<file path="config.mk">
export PLATFORM = asap7
export DESIGN_NAME = jpeg_byte_unpacker_flat
export DESIGN_NICKNAME = d
export VERILOG_FILES = /design/src/rtl/jpeg_byte_unpacker_if.sv /design/src/rtl/jpeg_byte_unpacker.sv /design/src/flat_wrapper.sv
export SDC_FILE = /design/constraint.sdc
export NUM_CORES = 1
export LEC_CHECK = 0
export BUFFER_PORTS_ARGS = -buffer_cell BUFx2_ASAP7_75t_R
export CAP_MARGIN = 20
export CORE_UTILIZATION = 46
export CORNER = TC
export CTS_CLUSTER_DIAMETER = 40
export DETAILED_ROUTE_END_ITERATION = 6
export PLACE_DENSITY = 0.66
export SLEW_MARGIN = 10
export SYNTH_ARGS = -nofsm -noshare
export SYNTH_HDL_FRONTEND = slang
export SYNTH_SLANG_ARGS = --single-unit
</file>
<file path="constraint.sdc">
# times in ps, capacitances in fF
create_clock -name clk -period 476 [get_ports clk]
set_input_delay 47.6 -clock clk [delete_from_list [all_inputs] [get_ports clk]]
set_output_delay 47.6 -clock clk [all_outputs]
set_load 0.5 [all_outputs]
</file>
<file path="src/rtl/jpeg_byte_unpacker_if.sv">
// Word-in / byte-out stream bundle between the JPEG bitstream source and the byte sink.
// The unpacker uses the slave view; the producer/consumer side uses master.
interface jpeg_byte_unpacker_if;
    logic [31:0] s_data;
    logic        s_valid;
    logic        s_last;
    logic [4:0]  s_count;
    logic [7:0]  m_data;
    logic        m_valid;
    logic        m_ready;
    logic        m_user;
    logic        m_last;

    modport master (
        output s_data, s_valid, s_last, s_count, m_ready,
        input  m_data, m_valid, m_user, m_last
    );

    modport slave (
        input  s_data, s_valid, s_last, s_count, m_ready,
        output m_data, m_valid, m_user, m_last
    );
endinterface

</file>
<file path="src/rtl/jpeg_byte_unpacker.sv">
// Buffers 32-bit JPEG bitstream words, frames them with SOI/EOI markers and
// serialises them MSB first onto a byte-wide valid/ready stream.
module jpeg_byte_unpacker #(
    parameter int unsigned FIFO_DEPTH = 16,
    parameter int unsigned FIFO_AW    = 4
) (
    input  logic                    clk,
    input  logic                    rst,
    jpeg_byte_unpacker_if.slave     bus,
    output logic [23:0]             frame_bytes,
    output logic                    frame_done,
    output logic                    overflow
);
    localparam int unsigned WORD_W = 32;
    localparam int unsigned CNT_W  = 24;
    localparam int unsigned PTR_W  = FIFO_AW + 1;

    typedef struct packed {
        logic              last;
        logic [4:0]        count;
        logic [WORD_W-1:0] data;
    } fifo_entry_t;

    typedef enum logic [2:0] {
        ST_IDLE,
        ST_SOI0,
        ST_SOI1,
        ST_DATA,
        ST_EOI0,
        ST_EOI1
    } state_t;

    // Word FIFO: extra pointer bit distinguishes full from empty
    fifo_entry_t        r_mem [FIFO_DEPTH];
    logic [PTR_W-1:0]   r_wr_ptr;
    logic [PTR_W-1:0]   r_rd_ptr;
    logic               r_overflow;
    logic               w_empty;
    logic               w_full;
    logic               w_push;
    logic               w_pop;
    fifo_entry_t        w_head;

    assign w_empty = (r_wr_ptr == r_rd_ptr);
    assign w_full  = (r_wr_ptr[FIFO_AW-1:0] == r_rd_ptr[FIFO_AW-1:0]) &&
                     (r_wr_ptr[FIFO_AW] != r_rd_ptr[FIFO_AW]);
    assign w_head  = r_mem[r_rd_ptr[FIFO_AW-1:0]];
    assign w_push  = bus.s_valid && (!w_full || w_pop);

    always_ff @(posedge clk) begin
        if (w_push) begin
            r_mem[r_wr_ptr[FIFO_AW-1:0]] <= {bus.s_last, bus.s_count, bus.s_data};
        end
    end

    always_ff @(posedge clk) begin
        if (rst) begin
            r_wr_ptr   <= '0;
            r_rd_ptr   <= '0;
            r_overflow <= 1'b0;
        end else begin
            if (w_push) begin
                r_wr_ptr <= r_wr_ptr + PTR_W'(1);
            end
            if (w_pop) begin
                r_rd_ptr <= r_rd_ptr + PTR_W'(1);
            end
            if (bus.s_valid && w_full && !w_pop) begin
                r_overflow <= 1'b1;
            end
        end
    end

    // Head word with JPEG 1-padding below the valid bit count of a final word
    logic [WORD_W-1:0]  w_pad_mask;
    logic [WORD_W-1:0]  w_head_word;
    logic [2:0]         w_head_nb;

    assign w_pad_mask  = w_head.last ? (32'hFFFF_FFFF >> w_head.count) : '0;
    assign w_head_word = w_head.data | w_pad_mask;
    assign w_head_nb   = w_head.last ? 3'((6'(w_head.count) + 6'd7) >> 3) : 3'd4;

    state_t             r_state;
    logic [7:0]         r_m_data;
    logic               r_m_valid;
    logic               r_m_user;
    logic               r_m_last;
    logic [23:0]        r_sr;
    logic [1:0]         r_rem;
    logic               r_sr_last;
    logic [CNT_W-1:0]   r_byte_cnt;
    logic [CNT_W-1:0]   r_frame_bytes;
    logic               r_frame_done;

    state_t             w_nx_state;
    logic [7:0]         w_nx_m_data;
    logic               w_nx_m_valid;
    logic               w_nx_m_user;
    logic               w_nx_m_last;
    logic [23:0]        w_nx_sr;
    logic [1:0]         w_nx_rem;
    logic               w_nx_sr_last;
    logic [CNT_W-1:0]   w_nx_byte_cnt;
    logic [CNT_W-1:0]   w_nx_frame_bytes;
    logic               w_nx_frame_done;
    logic               w_xfer;
    logic               w_load;
    logic [CNT_W-1:0]   w_cnt_inc;

    assign w_xfer    = r_m_valid && bus.m_ready;
    assign w_load    = !r_m_valid || bus.m_ready;
    assign w_cnt_inc = (r_byte_cnt == '1) ? r_byte_cnt : r_byte_cnt + CNT_W'(1);

    always_ff @(posedge clk) begin
        if (rst) begin
            r_state       <= ST_IDLE;
            r_m_data      <= '0;
            r_m_valid     <= 1'b0;
            r_m_user      <= 1'b0;
            r_m_last      <= 1'b0;
            r_sr          <= '0;
            r_rem         <= '0;
            r_sr_last     <= 1'b0;
            r_byte_cnt    <= '0;
            r_frame_bytes <= '0;
            r_frame_done  <= 1'b0;
        end else begin
            r_state       <= w_nx_state;
            r_m_data      <= w_nx_m_data;
            r_m_valid     <= w_nx_m_valid;
            r_m_user      <= w_nx_m_user;
            r_m_last      <= w_nx_m_last;
            r_sr          <= w_nx_sr;
            r_rem         <= w_nx_rem;
            r_sr_last     <= w_nx_sr_last;
            r_byte_cnt    <= w_nx_byte_cnt;
            r_frame_bytes <= w_nx_frame_bytes;
            r_frame_done  <= w_nx_frame_done;
        end
    end

    // Output register reloads whenever it is empty or its byte is being taken
    always_comb begin
        w_nx_state       = r_state;
        w_nx_m_data      = r_m_data;
        w_nx_m_valid     = r_m_valid;
        w_nx_m_user      = r_m_user;
        w_nx_m_last      = r_m_last;
        w_nx_sr          = r_sr;
        w_nx_rem         = r_rem;
        w_nx_sr_last     = r_sr_last;
        w_nx_byte_cnt    = w_xfer ? w_cnt_inc : r_byte_cnt;
        w_nx_frame_bytes = r_frame_bytes;
        w_nx_frame_done  = 1'b0;
        w_pop            = 1'b0;

        if (w_load) begin
            w_nx_m_valid = 1'b0;
            w_nx_m_user  = 1'b0;
            w_nx_m_last  = 1'b0;
            case (r_state)
                ST_IDLE: begin
                    if (!w_empty) begin
                        w_nx_m_data   = 8'hFF;
                        w_nx_m_valid  = 1'b1;
                        w_nx_m_user   = 1'b1;
                        w_nx_rem      = '0;
                        w_nx_sr_last  = 1'b0;
                        w_nx_byte_cnt = '0;
                        w_nx_state    = ST_SOI0;
                    end
                end
                ST_SOI0: begin
                    w_nx_m_data  = 8'hD8;
                    w_nx_m_valid = 1'b1;
                    w_nx_state   = ST_SOI1;
                end
                ST_SOI1, ST_DATA: begin
                    w_nx_state = ST_DATA;
                    if (r_rem != '0) begin
                        w_nx_m_data  = r_sr[23:16];
                        w_nx_m_valid = 1'b1;
                        w_nx_sr      = {r_sr[15:0], 8'h00};
                        w_nx_rem     = r_rem - 2'd1;
                    end else if (r_sr_last) begin
                        w_nx_m_data  = 8'hFF;
                        w_nx_m_valid = 1'b1;
                        w_nx_sr_last = 1'b0;
                        w_nx_state   = ST_EOI0;
                    end else if (!w_empty) begin
                        w_pop = 1'b1;
                        if (w_head_nb == 3'd0) begin
                            w_nx_m_data  = 8'hFF;
                            w_nx_m_valid = 1'b1;
                            w_nx_sr_last = 1'b0;
                            w_nx_state   = ST_EOI0;
                        end else begin
                            w_nx_m_data  = w_head_word[31:24];
                            w_nx_m_valid = 1'b1;
                            w_nx_sr      = w_head_word[23:0];
                            w_nx_rem     = 2'(w_head_nb - 3'd1);
                            w_nx_sr_last = w_head.last;
                        end
                    end
                end
                ST_EOI0: begin
                    w_nx_m_data  = 8'hD9;
                    w_nx_m_valid = 1'b1;
                    w_nx_m_last  = 1'b1;
                    w_nx_state   = ST_EOI1;
                end
                ST_EOI1: begin
                    w_nx_frame_done  = 1'b1;
                    w_nx_frame_bytes = w_nx_byte_cnt;
                    w_nx_state       = ST_IDLE;
                end
                default: begin
                    w_nx_state = ST_IDLE;
                end
            endcase
        end
    end

    assign bus.m_data  = r_m_data;
    assign bus.m_valid = r_m_valid;
    assign bus.m_user  = r_m_user;
    assign bus.m_last  = r_m_last;
    assign frame_bytes = r_frame_bytes;
    assign frame_done  = r_frame_done;
    assign overflow    = r_overflow;
endmodule

</file>
<file path="src/flat_wrapper.sv">
// flat-port wrapper written by rule: the top's interface ports become plain ports
module jpeg_byte_unpacker_flat 
#(
    parameter int unsigned FIFO_DEPTH = 16,
    parameter int unsigned FIFO_AW    = 4
)
  (clk, rst, frame_bytes, frame_done, overflow, bus_s_data, bus_s_valid, bus_s_last, bus_s_count, bus_m_ready, bus_m_data, bus_m_valid, bus_m_user, bus_m_last);
  jpeg_byte_unpacker_if bus_i ();
  input  logic clk;
  input  logic rst;
  output logic [23:0] frame_bytes;
  output logic frame_done;
  output logic overflow;
  input wire logic [$bits(bus_i.s_data)-1:0] bus_s_data;
  input wire logic [$bits(bus_i.s_valid)-1:0] bus_s_valid;
  input wire logic [$bits(bus_i.s_last)-1:0] bus_s_last;
  input wire logic [$bits(bus_i.s_count)-1:0] bus_s_count;
  input wire logic [$bits(bus_i.m_ready)-1:0] bus_m_ready;
  output wire logic [$bits(bus_i.m_data)-1:0] bus_m_data;
  output wire logic [$bits(bus_i.m_valid)-1:0] bus_m_valid;
  output wire logic [$bits(bus_i.m_user)-1:0] bus_m_user;
  output wire logic [$bits(bus_i.m_last)-1:0] bus_m_last;
  assign bus_i.s_data = bus_s_data;
  assign bus_i.s_valid = bus_s_valid;
  assign bus_i.s_last = bus_s_last;
  assign bus_i.s_count = bus_s_count;
  assign bus_i.m_ready = bus_m_ready;
  assign bus_m_data = bus_i.m_data;
  assign bus_m_valid = bus_i.m_valid;
  assign bus_m_user = bus_i.m_user;
  assign bus_m_last = bus_i.m_last;
  jpeg_byte_unpacker #(.FIFO_DEPTH(FIFO_DEPTH), .FIFO_AW(FIFO_AW)) u_core (.clk(clk), .rst(rst), .bus(bus_i), .frame_bytes(frame_bytes), .frame_done(frame_done), .overflow(overflow));
endmodule
</file>
==> summary.txt, run 1 <==
Clocking
  – Worst-Skew Late Latency: roughly 100 ps
  – Deepest clock path buffer count: 3
  – CTS tree: built
  – Clk slew on worst S/H paths: between 15 and 20 ps
  – Clock root buffer: BUFx8
  – CTS H-Tree Depth: 2
  – Clock sink count: 713
  – CTS Buf Count: 39
  – Setup bufs post-CTS: 0

Detailed routing
  – Drt initial violations: 732
  – WL per Instance: 2.56 um
  – WL final: between 10,000 and 15,000 um
  – Total iterations of the first detailed-routing run: 4
  – DR DRC count: 0
  – Via count: 31,971
  – Via/cell ratio: 7.78
  – DRT antenna net count: 0

Synth
  – Seq cells post-synth: between 700 and 800
  – Post-synth cell types: 35
  – XOR/XNOR share of the synthesized area: 0.0106
  – Synthesis Warnings: 1
  – Post-synthesis compound-gate area fraction: 0.242
  – Cells after Synth: 3,861
  – Synth Net Count: 3,903
  – Largest family of logic cells by synthesized area: simple AND/OR/NAND/NOR gates
  – Mean post-synth cell area: approximately 0.13 um^2
  – Area share of fa/ha/maj cells after synthesis: 0
  – Sequential share of the synthesized area: 0.429
  – Post-synthesis simple-gate area fraction: 0.243
  – Post-synthesis cell area: approximately 480 um^2

Final layout
  – Nets: 3,825
  – Final core occ: 0.485
  – Final std cells w/o fill: 4,110
  – Most common cell after layout, fill and taps aside: AO21x1
  – Area Growth Syn to Fin: 4.28%
  – Most frequent cells in the layout: 743 x AO21x1, 709 x DFFHQNx1, 640 x NOR2x1
  – # fillers: between 5,000 and 6,000
  – N_diodes: 0
  – Share of cells above drive strength 1: 0.209

Floorplan
  – Die Ht: 34.5 um
  – Std-Cell Rows: 119
  – Core region area: 0.00104 mm^2
  – Ports: 79
  – Die Wd: between 30 and 40 um
  – Die area: 0.00119 mm^2
  – Initial Utilization: 0.465

Timing
  – Max Clk Rate: about 2100 MHz
  – Clock skew: 13.5 ps
  – Final hold violation count: 0
  – Slew HR: 0.456
  – Final Setup Violations: 0
  – Fin. max-slew vios: 0
  – Setup tns final: 0 ps
  – Post-route minimum period: around 480 ps
  – Period Utilization, post-route: 1.00
  – RSZ-0062 raised after global routing: no
  – Min Hold Slack: 7.86 ps
  – Worst-Margin Slew: 174 ps

Flow run
  – Number of max-cap violations: 0

Place
  – Post-DP HPWL: between 6000 and 7000 um
  – PortBufs: 78
  – Cells after DPL: 3,998
  – Final Wtd Congestion: 0.581

Worst hold path
  – HP Class: in -> reg
  – Hold_sp: bus_s_count[1]

Global route
  – GRT overflow: 0
  – Vias in the first global route: 28,175
  – First-pass GRT wire length: 15,900 um
  – Total global-route track usage: 0.104
  – Pin count of the biggest net entering global routing: 76

Worst setup path
  – Max Fanout on Critical Path: 64
  – Crit path DAT: 561 ps
  – CP Capture Type: flop
  – Crit-path slowest cell: DFFHQNx3
  – Worst path required time: 561 ps
  – Cell Chain, Critical Path: BUFx10, AND2x2, AO21x1, AO22x1, OR3x1, NAND2x1, AO221x1, OA21x2, OA211x2
  – Crit path largest cell delay: just under 80 ps
  – Critical path class: reg -> reg
  – Worst setup SP type: flop

Run status
  – Outcome: complete, no violations

Power and ir drop
  – Leak: around 470 nW
  – Maximum vdd drop: between 6000 and 7000 uV
  – PwrDens: ~10,000 mW/mm^2
==> kinds of logic (layout without fill, tap and decap cells) <==
family / after synthesis / in the layout
compound gates: 1169 / 1169
xor+xnor: 32 / 32
buf+inv: 610 / 561
flops: 713 / 713
simple gates: 1337 / 1337
==> stage by stage <==
step / worst slack, ps / instance area, um^2 / power, mW
global placement: 35.6 / 486 / 3.78
global route: 6.62 / 505 / 5.20
CTS: 27.1 / 505 / 5.07
detailed placement: 35.9 / 486 / 3.79
floorplan: 70.6 / 485 / 3.63
finish: 0.0951 / 505 / 5.06
==> power by group <==
part	leakage [nW]	internal [mW]	switching, mW
clock network	24.9	0.690	0.624
registers	157	2.20	0.193
logic	284	0.713	0.636
==> area by class of cell <==
| class | instances | area, um^2 | share of cell area |
|---|---|---|---|
| clock buffers | 65 | 15.8 | 0.0312 |
| repair buffers | 202 | 19.1 | 0.0379 |
| multi-input cells | 2538 | 240 | 0.475 |
| inverters | 289 | 12.7 | 0.0252 |
| flip-flops and latches | 713 | 208 | 0.412 |
| clock inverters | 5 | 0.773 | 0.00153 |
| well taps | 298 | 8.69 | 0.0172 |
==> sequential cells by signal (all words and copies together), names as in the netlist, named ones only <==
register            flops
u_core.r_state          3
u_core.r_rd_ptr         5
u_core.bus.m_user       1
u_core.r_sr_last        1
u_core.r_wr_ptr         5
u_core.r_mem          608
u_core.frame_bytes     24
u_core.r_byte_cnt      24
u_core.overflow         1
u_core.bus.m_last       1
u_core.bus.m_data       8
u_core.frame_done       1
u_core.r_sr            24
u_core.r_rem            2
u_core.bus.m_valid      1
==> synthesized netlist by cell type <==
cell type    n  area share
OR4x1       16      0.0034
NOR2x1     640        0.12
OA31x2       4      0.0018
NAND2x1    277       0.050
OR2x2       38      0.0069
AOI221x1     5      0.0021
NOR3x1       6      0.0020
AOI211x1    15      0.0054
AO32x1      15      0.0036
NAND3x1      1     0.00033
DFFHQNx1   713        0.43
BUFx6f       1     0.00030
AO22x1      14      0.0038
OA21x2      41      0.0086
XNOR2x2     17      0.0056
INVx1      289       0.026
BUFx2      295       0.044
AOI21x1     12      0.0029
OA33x2       3     0.00090
AND2x2     125       0.023
XOR2x2      15      0.0050
AND5x1       1     0.00024
AO221x1      8      0.0024
OAI21x1     29      0.0070
OR5x1        3     0.00072
AO21x1     743        0.13
AND3x1      79       0.014
AOI22x1      6      0.0018
AND4x1       8      0.0017
OAI22x1      3     0.00090
OR3x1      143       0.026
BUFx3       25      0.0045
AO33x2       1     0.00030
AO31x2       4      0.0019
OA211x2    266       0.064
==> metal layers <==
| layer | vias up | track usage | routed length (um) |
|---|---|---|---|
| M7 | - | 0 | 0 |
| M6 | 0 | 0 | 0 |
| M5 | 0 | 0.0183 | 211 |
| M4 | 138 | 0.0163 | 892 |
| M3 | 1481 | 0.208 | 4970 |
| M2 | 17670 | 0.266 | 4470 |
| M1 | 12682 | - | - |
==> path summary, 6_finish.rpt <==
| check | slack [ps] | cells past startpoint | endpoint |
|---|---|---|---|
| worst max-delay path | 0.1 | 9 | u_core.r_sr[3] |
| worst min-delay path | 8 | 3 | u_core.r_mem[1][33] |
| worst max register to register | 0.1 | 9 | u_core.r_sr[3] |
| worst min register to register | 55 | 1 | u_core.overflow |
==> what timing repair did <==
action / in CTS / in global routing
gates resized for setup: 0 / 1
endpoints found under the setup margin: 0 / 11
endpoints found under the hold margin: 609 / 0
hold buffers: 42 / 0
==> critical path, delay by kind of cell, from the launching register on <==
family | cells | cell delay, ps
compound gates | 5 | 148
buf+inv | 1 | 37
flops | 1 | 77
simple gates | 3 | 162
Note: power is estimated with default switching activity, not from simulation.
==> run 2, diff against run 1 <==
CORE_UTILIZATION = 60   (was 46)
PLACE_DENSITY = 0.81   (was 0.66)
SETUP_SLACK_MARGIN = 30.0   (was default)
==> summary.txt, run 2 (synthesis gave the netlist of run 1 again) <==
Run status
  – Outcome: complete, no violations

Power and ir drop
  – Combinational Power Share: 0.266
  – Leak: 472 nW
  – PwrDens: 10,100 mW/mm^2
  – Total Power: between 5 and 6 mW
  – Power share of the clock group: 0.264
  – Sw Share: 0.283
  – Seq pwr share: 0.469
  – Maximum vdd drop: 3950 uV
  – Psw: 1.45 mW
  – Int Pwr: 3.66 mW

Detailed routing
  – WL per Instance: 2.44 um
  – Via count: 32,308
  – Via/cell ratio: 7.93
  – WL final: 9950 um
  – Drt initial violations: 920
  – DR DRC count: 0
  – Total iterations of the first detailed-routing run: 4
  – DRT antenna net count: 0

Place
  – PortBufs: 78
  – Final Wtd Congestion: ~0.58
  – Post-DP HPWL: roughly 6000 um

Global route
  – Total global-route track usage: 0.126
  – GRT overflow: 0
  – Vias in the first global route: 28,139
  – First-pass GRT wire length: 15,100 um
  – Pin count of the biggest net entering global routing: 125

Clocking
  – Clk slew on worst S/H paths: about 20 ps
  – Deepest clock path buffer count: 3
  – CTS Buf Count: 39
  – CTS tree: built
  – Clock sink count: slightly above 700
  – Clock root buffer: BUFx8
  – CTS H-Tree Depth: 2
  – Worst-Skew Late Latency: 99 ps

Worst setup path
  – Delay-heaviest family, CP: compound AO/OA/AOI/OAI gates
  – Cell Chain, Critical Path: BUFx10, BUFx24, OA211x2, OR3x1, AO21x1, AOI21x1, AO22x1, AOI211x1
  – Bufs and invs on worst path: 2
  – Crit path DAT: between 500 and 600 ps
  – CP Capture Type: flop
  – Worst setup SP type: flop
  – Worst path required time: 558 ps
  – Crit path largest cell delay: 83 ps
  – Max Fanout on Critical Path: 124
  – Crit-path slowest cell: DFFHQNx3
  – Critical path class: reg -> reg

Timing
  – Clock skew: 12.1 ps
  – Period Utilization, post-route: 0.961
  – Post-route minimum period: roughly 460 ps
  – Final Setup Violations: 0
  – Final hold violation count: 0
  – Setup tns final: 0 ps
  – Worst-Margin Slew: 187 ps
  – RSZ-0062 raised after global routing: no
  – Fin. max-slew vios: 0
  – Slew HR: 0.416
  – Max Clk Rate: 2190 MHz

Final layout
  – N_diodes: 0
  – Max FFs per register: 608
  – Area Growth Syn to Fin: 4.56%
  – Nets: about 3,800
  – Share of cells above drive strength 1: 0.209
  – Most common cell after layout, fill and taps aside: AO21x1
  – Register area: 208 um^2
  – Area occupied by multi-input gates: ~240 um^2
  – Most frequent cells in the layout: 743 x AO21x1, 709 x DFFHQNx1, 640 x NOR2x1
  – # fillers: about 4,000

Floorplan
  – Ports: 79
  – Die area: 925 um^2
  – Die Wd: roughly 30 um
  – Die Ht: 30.4 um
  – Core region area: around 800 um^2
  – Initial Utilization: 0.609
  – Std-Cell Rows: 104

Worst hold path
  – HP Class: in -> reg
  – Hold_sp: bus_s_valid

Flow run
  – Number of max-cap violations: 0
run 2: power by group through the flow:
stage | Clock [mW] | Sequential [mW] | Combinational, mW
after floorplan | 0 | 2.43 | 1.20
after global routing | 1.40 | 2.41 | 1.42
after CTS | 1.35 | 2.40 | 1.35
after global placement | 0 | 2.46 | 1.32
final | 1.35 | 2.40 | 1.36
after detailed placement | 0 | 2.46 | 1.33
run 2: what timing repair did:
item	4_1_cts	5_1_grt
pin swaps	0	4
setup buffers	2	5
setup endpoints to repair	13	23
hold endpoints to repair	609	0
hold buffers	39	0
gates resized for setup	1	1
run 2: worst register-to-register path, stage delays in order, from the launching register on:
cell and delay [ps]:
DFFHQNx3 83, BUFx10 42, BUFx24 63, OA211x2 125, OR3x1 31, AO21x1 31
AOI21x1 16, AO22x1 31, AOI211x1 19
run 2: per-stage QoR:
| step | instance area [um^2] | util | worst slack (ps) | instances | hold slack [ps] |
|---|---|---|---|---|---|
| 6_report | 507 | 0.636 | 18.6 | 4075 | 6.01 |
| 5_1_grt | 507 | 0.636 | 32.4 | 4075 | 1.47 |
| 4_1_cts | 506 | 0.636 | 36.4 | 4070 | 0.656 |
| 3_5_place_dp | 486 | 0.610 | 16.1 | 3960 | 54.0 |
| 3_3_place_gp | 486 | 0.610 | 20.4 | 3960 | 53.3 |
| 2_1_floorplan | 485 | - | 70.6 | 3861 | 51.9 |
run 2: layout make-up:
cell class	count	share of cell area
clock buffer	64	0.0326
clock inverter	5	0.00141
inverter	289	0.0251
multi-input combinational	2538	0.474
sequential	713	0.411
tap	261	0.0150
timing repair buffer	205	0.0411
run 2: per-layer routing:
layer | global-route usage | vias to the layer above | routed length [um]
M1 | - | 12687 | -
M2 | 0.304 | 17591 | 3700
M3 | 0.262 | 1894 | 4890
M4 | 0.0289 | 134 | 1210
M5 | 0.0153 | 2 | 150
M6 | 0 | 0 | 4
M7 | 0 | - | 0
run 2: final timing paths:
kind                                        end  depth (start not counted)  slack (ps)
worst min-delay path            u_core.overflow                          5           6
worst max register to register   u_core.r_sr[8]                          8          19
worst max-delay path             u_core.r_sr[8]                          8          19
worst min register to register  u_core.overflow                          1          54
==> run 3, diff against run 2 <==
CAP_MARGIN = 10   (was 20)
RECOVER_POWER = 25   (was default)
clock period = 450 ps   (was 476 ps; I/O delays follow)
==> summary.txt, run 3 (synthesis gave the netlist of run 1 again) <==
Timing
  – Max Clk Rate: ~2300 MHz
  – Final Setup Violations: 0
  – RSZ-0062 raised after global routing: yes
  – Worst-Margin Slew: approximately 180 ps
  – Fin. max-slew vios: 0
  – Period Utilization, post-route: 0.952
  – Clock skew: 10.8 ps
  – Final hold violation count: 0
  – Post-route minimum period: between 400 and 500 ps
  – Setup tns final: 0 ps
  – Slew HR: 0.424

Place
  – Final Wtd Congestion: 0.585
  – PortBufs: 78
  – Post-DP HPWL: between 6000 and 7000 um
  – DP Area: 486 um^2

Flow run
  – Number of max-cap violations: 0

Worst hold path
  – HP Class: in -> reg

Power and ir drop
  – PwrDens: 10,600 mW/mm^2
  – Leak: approximately 470 nW
  – Maximum vdd drop: 4350 uV

Floorplan
  – Core region area: 796 um^2
  – Die Ht: roughly 30 um
  – Ports: 79
  – Die Wd: 30.4 um
  – Die area: 925 um^2
  – Initial Utilization: 0.609
  – Std-Cell Rows: 104

Final layout
  – Max FFs per register: between 600 and 700
  – Final core occ: 0.638
  – Post-route cell area: 508 um^2
  – Share of cells above drive strength 1: 0.215
  – Area Growth Syn to Fin: 4.76%
  – Most common cell after layout, fill and taps aside: AO21x1
  – Most frequent cells in the layout: 743 x AO21x1, 709 x DFFHQNx1, 639 x NOR2x1
  – Nets: 3,853
  – N_diodes: 0

Detailed routing
  – Via/cell ratio: 7.91
  – Drt initial violations: 854
  – Total iterations of the first detailed-routing run: 5
  – WL per Instance: 2.42 um
  – Via count: 32,450
  – WL final: 9930 um
  – DRT antenna net count: 0
  – DR DRC count: 0

Clocking
  – Worst-Skew Late Latency: 99 ps
  – CTS Buf Count: 39
  – CTS tree: built
  – CTS H-Tree Depth: 2
  – Deepest clock path buffer count: 3
  – Clock sink count: 713
  – Clk slew on worst S/H paths: 17 ps
  – Clock root buffer: BUFx8

Run status
  – Outcome: complete, no violations

Global route
  – First-pass GRT wire length: 15,200 um
  – Pin count of the biggest net entering global routing: 79
  – Vias in the first global route: 28,443
  – Total global-route track usage: 0.126
  – GRT overflow: 0

Worst setup path
  – Max Fanout on Critical Path: 47
  – Crit path DAT: 513 ps
  – Worst setup SP type: flop
  – Critical path class: reg -> reg
  – Worst path required time: 535 ps
  – CP Capture Type: flop
run 3: changes by cell type in the layout (fill, tap and decap cells not counted), sizes merged:
cell / change
INV: +1
CKINVDC: +1
BUF: +24
run 3: critical path: stages (launching register included):
cell and delay, ps:
DFFHQNx1 69, INVx1 18, OR4x1 57, OAI21x1 25, OA211x2 46, AND3x1 38, BUFx3 80, NOR2x1 30
AO21x1 28
run 3: repair_timing:
action                                  CTS  global route
endpoints found under the hold margin   609             0
endpoints found under the setup margin   28            57
gates resized for setup                   2            10
hold buffers                             39             0
setup buffers                             3             8
pin swaps                                 0             1
run 3: final timing paths:
kind	startpoint	endpoint	slack (ps)	cells past startpoint
max	u_core.r_sr_last	u_core.r_mem[7][1]	22	8
min	bus_s_valid	u_core.overflow	7	5
max reg2reg	u_core.r_sr_last	u_core.r_mem[7][1]	22	8
min reg2reg	u_core.overflow	u_core.overflow	55	1
run 3: metrics by stage:
| stage | hold slack, ps | power (mW) | instances | setup WS (ps) |
|---|---|---|---|---|
| 4_1_cts | 3.63 | 5.37 | 4093 | 30.7 |
| 5_1_grt | 3.36 | 5.51 | 4101 | 11.4 |
| 3_3_place_gp | 53.9 | 4.00 | 3981 | 18.2 |
| 6_report | 6.95 | 5.39 | 4101 | 21.7 |
| 3_5_place_dp | 54.6 | 4.01 | 3981 | 12.9 |
| 2_1_floorplan | 51.9 | 3.84 | 3861 | 44.6 |
run 3: layer usage:
metal,up-vias,wire length [um],GRT usage
M1,12738,-,-
M2,17626,3720,0.311
M3,1925,4860,0.262
M7,-,0,0
M4,159,1200,0.0212
M5,2,147,0.0150
M6,0,0,0
run 3: cell type report:
class | count | area (um^2)
fillers | 4088 | 288
clock inverters | 7 | 1.11
flip-flops and latches | 713 | 208
multi-input cells | 2538 | 240
repair buffers | 230 | 21.7
well taps | 261 | 7.61
clock buffers | 63 | 16.0
inverters | 289 | 12.7
run 3: power by group:
part / internal (mW) / switching (mW) / total [mW]
logic: 0.776 / 0.676 / 1.45
registers: 2.33 / 0.203 / 2.53
clock network: 0.745 / 0.656 / 1.40
